**src/rtl/sr_rx_pkg.sv**
```systemverilog
// sr_rx_pkg: shared FSM state type and counter sizing for the shift-register readback receiver.
package sr_rx_pkg;

    typedef enum logic [1:0] {
        IDLE  = 2'd0,
        DELAY = 2'd1,
        SHIFT = 2'd2
    } state_e;

    // The bit counter must also hold DATA_WIDTH itself, the frame-complete step.
    function automatic int cnt_width(input int n);
        return $clog2(n + 1);
    endfunction

endpackage

```
**src/rtl/sr_rx_channel.sv**
```systemverilog
// sr_rx_channel: one channel's staging register with synchronous clear and indexed single-bit write.
module sr_rx_channel
    import sr_rx_pkg::*;
#(
    parameter int DATA_WIDTH = 170,
    parameter int IW         = 8
) (
    input  logic                  clk,
    input  logic                  rst,
    input  logic                  clr,
    input  logic                  we,
    input  logic [IW-1:0]         idx,
    input  logic                  din,
    output logic [DATA_WIDTH-1:0] stg
);

    logic [DATA_WIDTH-1:0] stg_q, stg_d;

    // Clear and write may coincide when a zero-delay frame captures bit 0 at its start edge.
    always_comb begin
        stg_d = clr ? '0 : stg_q;
        if (we) stg_d[idx] = din;
    end

    always_ff @(negedge clk or posedge rst)
        if (rst) stg_q <= '0;
        else     stg_q <= stg_d;

    assign stg = stg_q;

endmodule

```
**src/rtl/sr_readback_rx.sv**
```systemverilog
// sr_readback_rx: multi-channel shift-register readback receiver with programmable delay,
// selectable bit order and a valid/ready output with overrun reporting.
module sr_readback_rx
    import sr_rx_pkg::*;
#(
    parameter int DATA_WIDTH = 170,
    parameter int NCH        = 4,
    parameter int DLY_W      = 3
) (
    input  logic                      clk,
    input  logic                      rst,
    input  logic                      start,
    input  logic                      abort,
    input  logic [DLY_W-1:0]          read_delay,
    input  logic                      msb_first,
    input  logic [NCH-1:0]            data_in,
    output logic [NCH*DATA_WIDTH-1:0] dout,
    output logic                      valid,
    input  logic                      ready,
    output logic                      busy,
    output logic                      overrun
);

    localparam int CW = cnt_width(DATA_WIDTH);
    localparam int IW = $clog2(DATA_WIDTH);

    state_e                    state_q, state_d;
    logic [DLY_W-1:0]          dly_q, dly_d;
    logic [CW-1:0]             cnt_q, cnt_d, wcnt, widx;
    logic                      m_q, m_d, m_eff;
    logic [NCH*DATA_WIDTH-1:0] stg, dout_q, dout_d;
    logic                      valid_q, valid_d, overrun_q, overrun_d;
    logic                      clr, we, done, go;

    // The completion edge doubles as an IDLE edge so frames can run back to back.
    assign done = state_q == SHIFT && cnt_q == CW'(DATA_WIDTH) && !abort;
    assign go   = start && (state_q == IDLE || done);
    assign widx = m_eff ? CW'(DATA_WIDTH - 1) - wcnt : wcnt;

    always_comb begin
        state_d   = state_q;
        dly_d     = dly_q;
        cnt_d     = cnt_q;
        m_d       = m_q;
        dout_d    = dout_q;
        valid_d   = valid_q && !ready;
        overrun_d = 1'b0;
        clr       = 1'b0;
        we        = 1'b0;
        wcnt      = cnt_q;
        m_eff     = m_q;
        if (state_q != IDLE && abort) begin
            state_d = IDLE;
            cnt_d   = '0;
        end else if (state_q == DELAY) begin
            we      = dly_q == '0;
            cnt_d   = we ? CW'(1) : cnt_q;
            state_d = we ? SHIFT : DELAY;
            dly_d   = we ? dly_q : dly_q - DLY_W'(1);
        end else if (state_q == SHIFT && !done) begin
            we    = 1'b1;
            cnt_d = cnt_q + CW'(1);
        end
        if (done) begin
            dout_d    = stg;
            valid_d   = 1'b1;
            overrun_d = valid_q && !ready;
            state_d   = IDLE;
            cnt_d     = '0;
        end
        if (go) begin
            m_d     = msb_first;
            m_eff   = msb_first;
            dly_d   = read_delay - DLY_W'(1);
            clr     = 1'b1;
            wcnt    = '0;
            we      = read_delay == '0;
            cnt_d   = we ? CW'(1) : '0;
            state_d = we ? SHIFT : DELAY;
        end
    end

    always_ff @(negedge clk or posedge rst)
        if (rst) begin
            state_q   <= IDLE;
            dly_q     <= '0;
            cnt_q     <= '0;
            m_q       <= 1'b0;
            dout_q    <= '0;
            valid_q   <= 1'b0;
            overrun_q <= 1'b0;
        end else begin
            state_q   <= state_d;
            dly_q     <= dly_d;
            cnt_q     <= cnt_d;
            m_q       <= m_d;
            dout_q    <= dout_d;
            valid_q   <= valid_d;
            overrun_q <= overrun_d;
        end

    for (genvar g = 0; g < NCH; g++) begin : g_ch
        sr_rx_channel #(.DATA_WIDTH(DATA_WIDTH), .IW(IW)) u_ch (
            .clk (clk),
            .rst (rst),
            .clr (clr),
            .we  (we),
            .idx (widx[IW-1:0]),
            .din (data_in[g]),
            .stg (stg[g*DATA_WIDTH +: DATA_WIDTH])
        );
    end

    assign dout    = dout_q;
    assign valid   = valid_q;
    assign busy    = state_q != IDLE;
    assign overrun = overrun_q;

endmodule

```
**config.mk**
```make
export PLATFORM = ihp-sg13g2
export DESIGN_NAME = sr_readback_rx
export DESIGN_NICKNAME = d
export VERILOG_FILES = /design/src/rtl/sr_rx_pkg.sv /design/src/rtl/sr_rx_channel.sv /design/src/rtl/sr_readback_rx.sv
export SDC_FILE = /design/constraint.sdc
export NUM_CORES = 2
export LEC_CHECK = 0
export BUFFER_PORTS_ARGS = -buffer_cell sg13g2_buf_4
export CAP_MARGIN = 20
export CELL_PAD_IN_SITES_DETAIL_PLACEMENT = 1
export CELL_PAD_IN_SITES_GLOBAL_PLACEMENT = 1
export CORE_ASPECT_RATIO = 1.1
export CORE_UTILIZATION = 53
export CTS_CLUSTER_DIAMETER = 50
export DETAILED_ROUTE_END_ITERATION = 12
export PLACE_DENSITY_LB_ADDON = 0.1
export SLEW_MARGIN = 20
export SYNTH_ARGS = -nofsm -noshare
export SYNTH_HDL_FRONTEND = slang
export SYNTH_SLANG_ARGS = --single-unit
```
**constraint.sdc**
```tcl
create_clock -name clk -period 83.4 [get_ports clk]
set_input_delay 16.68 -clock clk [delete_from_list [all_inputs] [get_ports clk]]
set_output_delay 16.68 -clock clk [all_outputs]
set_load 0.01 [all_outputs]
```
==> flow_metrics.env <==
export IMPL_hold_path_class="reg -> reg"
export IMPL_insertedDiodeCount=0
export IMPL_grt_first_pass_wirelength_um=394800
export IMPL_cts_tree="built"
export IMPL_design_power_total_uw=1827
export IMPL_path_max_fanout=8
export IMPL_run_status="finished, violations left"
export IMPL_nets=7066
export IMPL_worstSkewPairLatency_ps=480
export IMPL_gp_congestion=0.5597
export IMPL_totalWireLength_um=270700
export IMPL_number_of_max_fanout_violations_in_the_final_report=1
export IMPL_final_tns_setup_ps=0
export IMPL_finalHoldViolCount=0
export IMPL_synth_cell_types=39
export IMPL_power_static_leakage_uw=4.344
export IMPL_rrSetupSlack_ps=79930
export IMPL_hold_fix_buffers_at_cts=0
export IMPL_post_synthesis_instance_area_um2=106400
export IMPL_core_um2=198400
export IMPL_syn_to_final_growth_pct=26.32
export IMPL_postSynthAreaPerCell_um2=23.15
export IMPL_via_count=43830
export IMPL_endpoint_kind="register"
export IMPL_grt_antenna_before_repair=0
export IMPL_setup_worst_path_end="g_ch[0].u_ch.stg[126]"
export IMPL_die_width_um=462.3
export IMPL_timing_worst_setup_path_type="in -> reg"
export IMPL_synth_area_top_cells="sg13g2_dfrbpq_1 63%, sg13g2_mux2_1 16%, sg13g2_o21ai_1 3.6%, sg13g2_and2_1 3.5%, sg13g2_nand2_1 3.0%"
export IMPL_setup_worst_path_start="abort"
export IMPL_r2r_start="state_q[1]"
export IMPL_groute_usage_overall_pct=14.61
export IMPL_max_cap_violations=0
export IMPL_clockBufferDepth=4
export IMPL_cts_clk_slew_worst_paths_ps=30
export IMPL_setup_bufs_post_cts=0
export IMPL_maxSlewHeadroom_pct=34.24
export IMPL_effective_utilization_at_floorplan_pct=53.64
export IMPL_drt_iter0_markers=2632
export IMPL_timing_critical_path_from_type="primary input"
export IMPL_drcViolationCount=0
export IMPL_synth_top_area_share_pct=63.34
export IMPL_violations="max-fanout violations"
export IMPL_fp_dieH_um=505.0
export IMPL_cts_buffers_inserted=238
export IMPL_regToRegEndpoint="g_ch[0].u_ch.stg[126]"
export IMPL_avgRoutedWirePerCell_um=38.04
export IMPL_unrepaired_setup_endpoints_after_global_routing="false"
export IMPL_grt_remaining_overflow=0
export IMPL_grt_start_max_net_pins=17
export IMPL_ys_seq_elements=1376
export IMPL_cellPowerDensity_nw_per_um2=13.59
export IMPL_max_slew_worst_pin_slew_ps=1649
export IMPL_most_common_library_cells_after_synthesis="1376 x sg13g2_dfrbpq_1, 967 x sg13g2_mux2_1, 443 x sg13g2_nand2_1"
export IMPL_cp_data_arrival_time_ps=19740
export IMPL_drt_pre_antenna_iters=7
export IMPL_slew_violations=0
export IMPL_post_synth_inst_count=4597
export IMPL_clock_root_buffer="sg13g2_buf_16"
export IMPL_via_per_inst=6.159
export IMPL_tapCellCount=0
export IMPL_setup_skew_after_layout_ps=35.14
export IMPL_clock_sinks=1376
export IMPL_grt_pass1_vias=46110
export IMPL_synth_seq_area_share_pct=63.34
export IMPL_placementRows=123
export IMPL_yosys_warnings=1
export IMPL_yosysTopAreaCell="sg13g2_dfrbpq_1"
export IMPL_die_area_um2=233400
export IMPL_num_io_pins=696
export IMPL_finalSetupViolations=0
export IMPL_post_synth_top_count_cell="sg13g2_dfrbpq_1"
export IMPL_cts_resized=0
export IMPL_vdd_ir_drop_max_mv=0.4264
export IMPL_portBuffers=695
export IMPL_post_route_cells_drive_above_1_share_pct=14.56
export IMPL_synth_main_ff_cell="sg13g2_dfrbpq_1"
export IMPL_worstRegToRegCells=6
export IMPL_dp_hpwl_um=187700
export IMPL_final_antenna_net_count=0
export IMPL_htree_num_levels=5
export IMPL_worst_endpoint_required_ps=41990
export IMPL_synth_fp_nets=4610
export IMPL_nFillCells=11250
==> worst max-delay path, stage by stage <==
cell	delay, ps
sg13g2_buf_4	80
sg13g2_nor2b_2	80
sg13g2_and2_1	200
sg13g2_a21oi_1	240
sg13g2_nor4_1	1320
sg13g2_nand3_1	900
sg13g2_o21ai_1	240
==> sequential cells by signal, indices dropped and copies added (netlist names) <==
| signal | flops |
|---|---|
| state_q | 2 |
| dout | 680 |
| m_q | 1 |
| g_ch.u_ch.stg | 680 |
| dly_q | 3 |
| overrun | 1 |
| cnt_q | 8 |
| valid | 1 |
==> worst min path at each step <==
stage,from,to,depth (start not counted)
5_1_grt,g_ch[3].u_ch.stg[105],g_ch[3].u_ch.stg[105],2
2_1_floorplan,g_ch[0].u_ch.stg[0],g_ch[0].u_ch.stg[0],2
3_5_place_dp,g_ch[3].u_ch.stg[0],g_ch[3].u_ch.stg[0],2
4_1_cts,g_ch[2].u_ch.stg[2],g_ch[2].u_ch.stg[2],2
6_report,g_ch[2].u_ch.stg[2],g_ch[2].u_ch.stg[2],2
3_3_place_gp,g_ch[3].u_ch.stg[0],g_ch[3].u_ch.stg[0],2
==> report_power, final <==
group	switching, µW	internal (µW)	total [µW]
sequential	4.90	905	911
clock	332	494	828
combinational	67.2	19.9	87.8
==> per-stage QoR <==
| stage | std cells | util [%] | setup slack, ps | instance area [µm²] | hold WS [ps] |
|---|---|---|---|---|---|
| 2_1_floorplan | 4597 | - | 1796 | 106400 | 262.3 |
| 3_3_place_gp | 5438 | 58.07 | 21760 | 115200 | 272.2 |
| 3_5_place_dp | 5438 | 58.07 | 21720 | 115200 | 278.9 |
| 4_1_cts | 7116 | 67.75 | 22130 | 134400 | 288.0 |
| 5_1_grt | 7116 | 67.76 | 21940 | 134400 | 302.3 |
| 6_report | 7116 | 67.76 | 22250 | 134400 | 284.9 |
==> cell families (layout without fill, tap and decap cells) <==
group           Yosys count  after routing  synth area share, %
buf+inv                 519           3038                5.749
xor+xnor                  7              7              0.09547
compound gates          480            480                4.233
mux                     967            967                16.49
simple gates           1248           1248                10.10
flops                  1376           1376                63.34
==> cells in the final DEF (no fill, tap or decap), types with 2 or more instances in the layout <==
| cell type | synthesis | layout |
|---|---|---|
| sg13g2_nor2b_2 | 5 | 5 |
| sg13g2_or3_1 | 3 | 3 |
| sg13g2_buf_1 | 200 | 642 |
| sg13g2_nor3_1 | 4 | 4 |
| sg13g2_a21oi_2 | 5 | 5 |
| sg13g2_inv_2 | 0 | 20 |
| sg13g2_nand2b_1 | 6 | 6 |
| sg13g2_nor2_1 | 14 | 14 |
| sg13g2_buf_4 | 45 | 695 |
| sg13g2_and2_2 | 5 | 5 |
| sg13g2_nand2_2 | 35 | 35 |
| sg13g2_nand3_1 | 264 | 264 |
| sg13g2_a22oi_1 | 4 | 4 |
| sg13g2_nor3_2 | 2 | 2 |
| sg13g2_nand4_1 | 7 | 7 |
| sg13g2_buf_16 | 16 | 248 |
| sg13g2_or2_1 | 3 | 3 |
| sg13g2_xor2_1 | 2 | 2 |
| sg13g2_o21ai_1 | 423 | 423 |
| sg13g2_and3_1 | 11 | 11 |
| sg13g2_and2_1 | 411 | 411 |
| sg13g2_a21o_1 | 20 | 20 |
| sg13g2_xnor2_1 | 5 | 5 |
| sg13g2_nor2b_1 | 9 | 9 |
| sg13g2_dfrbpq_1 | 1376 | 1376 |
| sg13g2_mux2_1 | 967 | 967 |
| sg13g2_inv_1 | 22 | 1422 |
| sg13g2_buf_8 | 69 | 7 |
| sg13g2_a221oi_1 | 8 | 8 |
| sg13g2_and4_1 | 7 | 7 |
| sg13g2_nand3b_1 | 2 | 2 |
| sg13g2_nor4_1 | 6 | 5 |
| sg13g2_nor2_2 | 7 | 7 |
| sg13g2_or4_1 | 2 | 2 |
| sg13g2_a21oi_1 | 20 | 20 |
| sg13g2_nand2_1 | 443 | 443 |
| sg13g2_inv_4 | 0 | 3 |
==> layer usage <==
layer | GRT usage [%] | up-vias | wire length, µm
Metal1 | - | 21740 | -
Metal2 | 36.91 | 21250 | 146900
Metal3 | 22.40 | 825 | 116300
Metal4 | 0.5197 | 8 | 7467
Metal5 | 0 | - | 41
==> layout make-up <==
class | instances | area [µm²] | share of cell area [%]
timing repair buffer | 1337 | 14750 | 10.97
clock inverter | 1424 | 7804 | 5.805
clock buffer | 255 | 11410 | 8.491
sequential | 1376 | 67410 | 50.14
multi-input combinational | 2702 | 32910 | 24.48
inverter | 22 | 148.8 | 0.1107
Note: power is estimated with default switching activity, not from simulation.
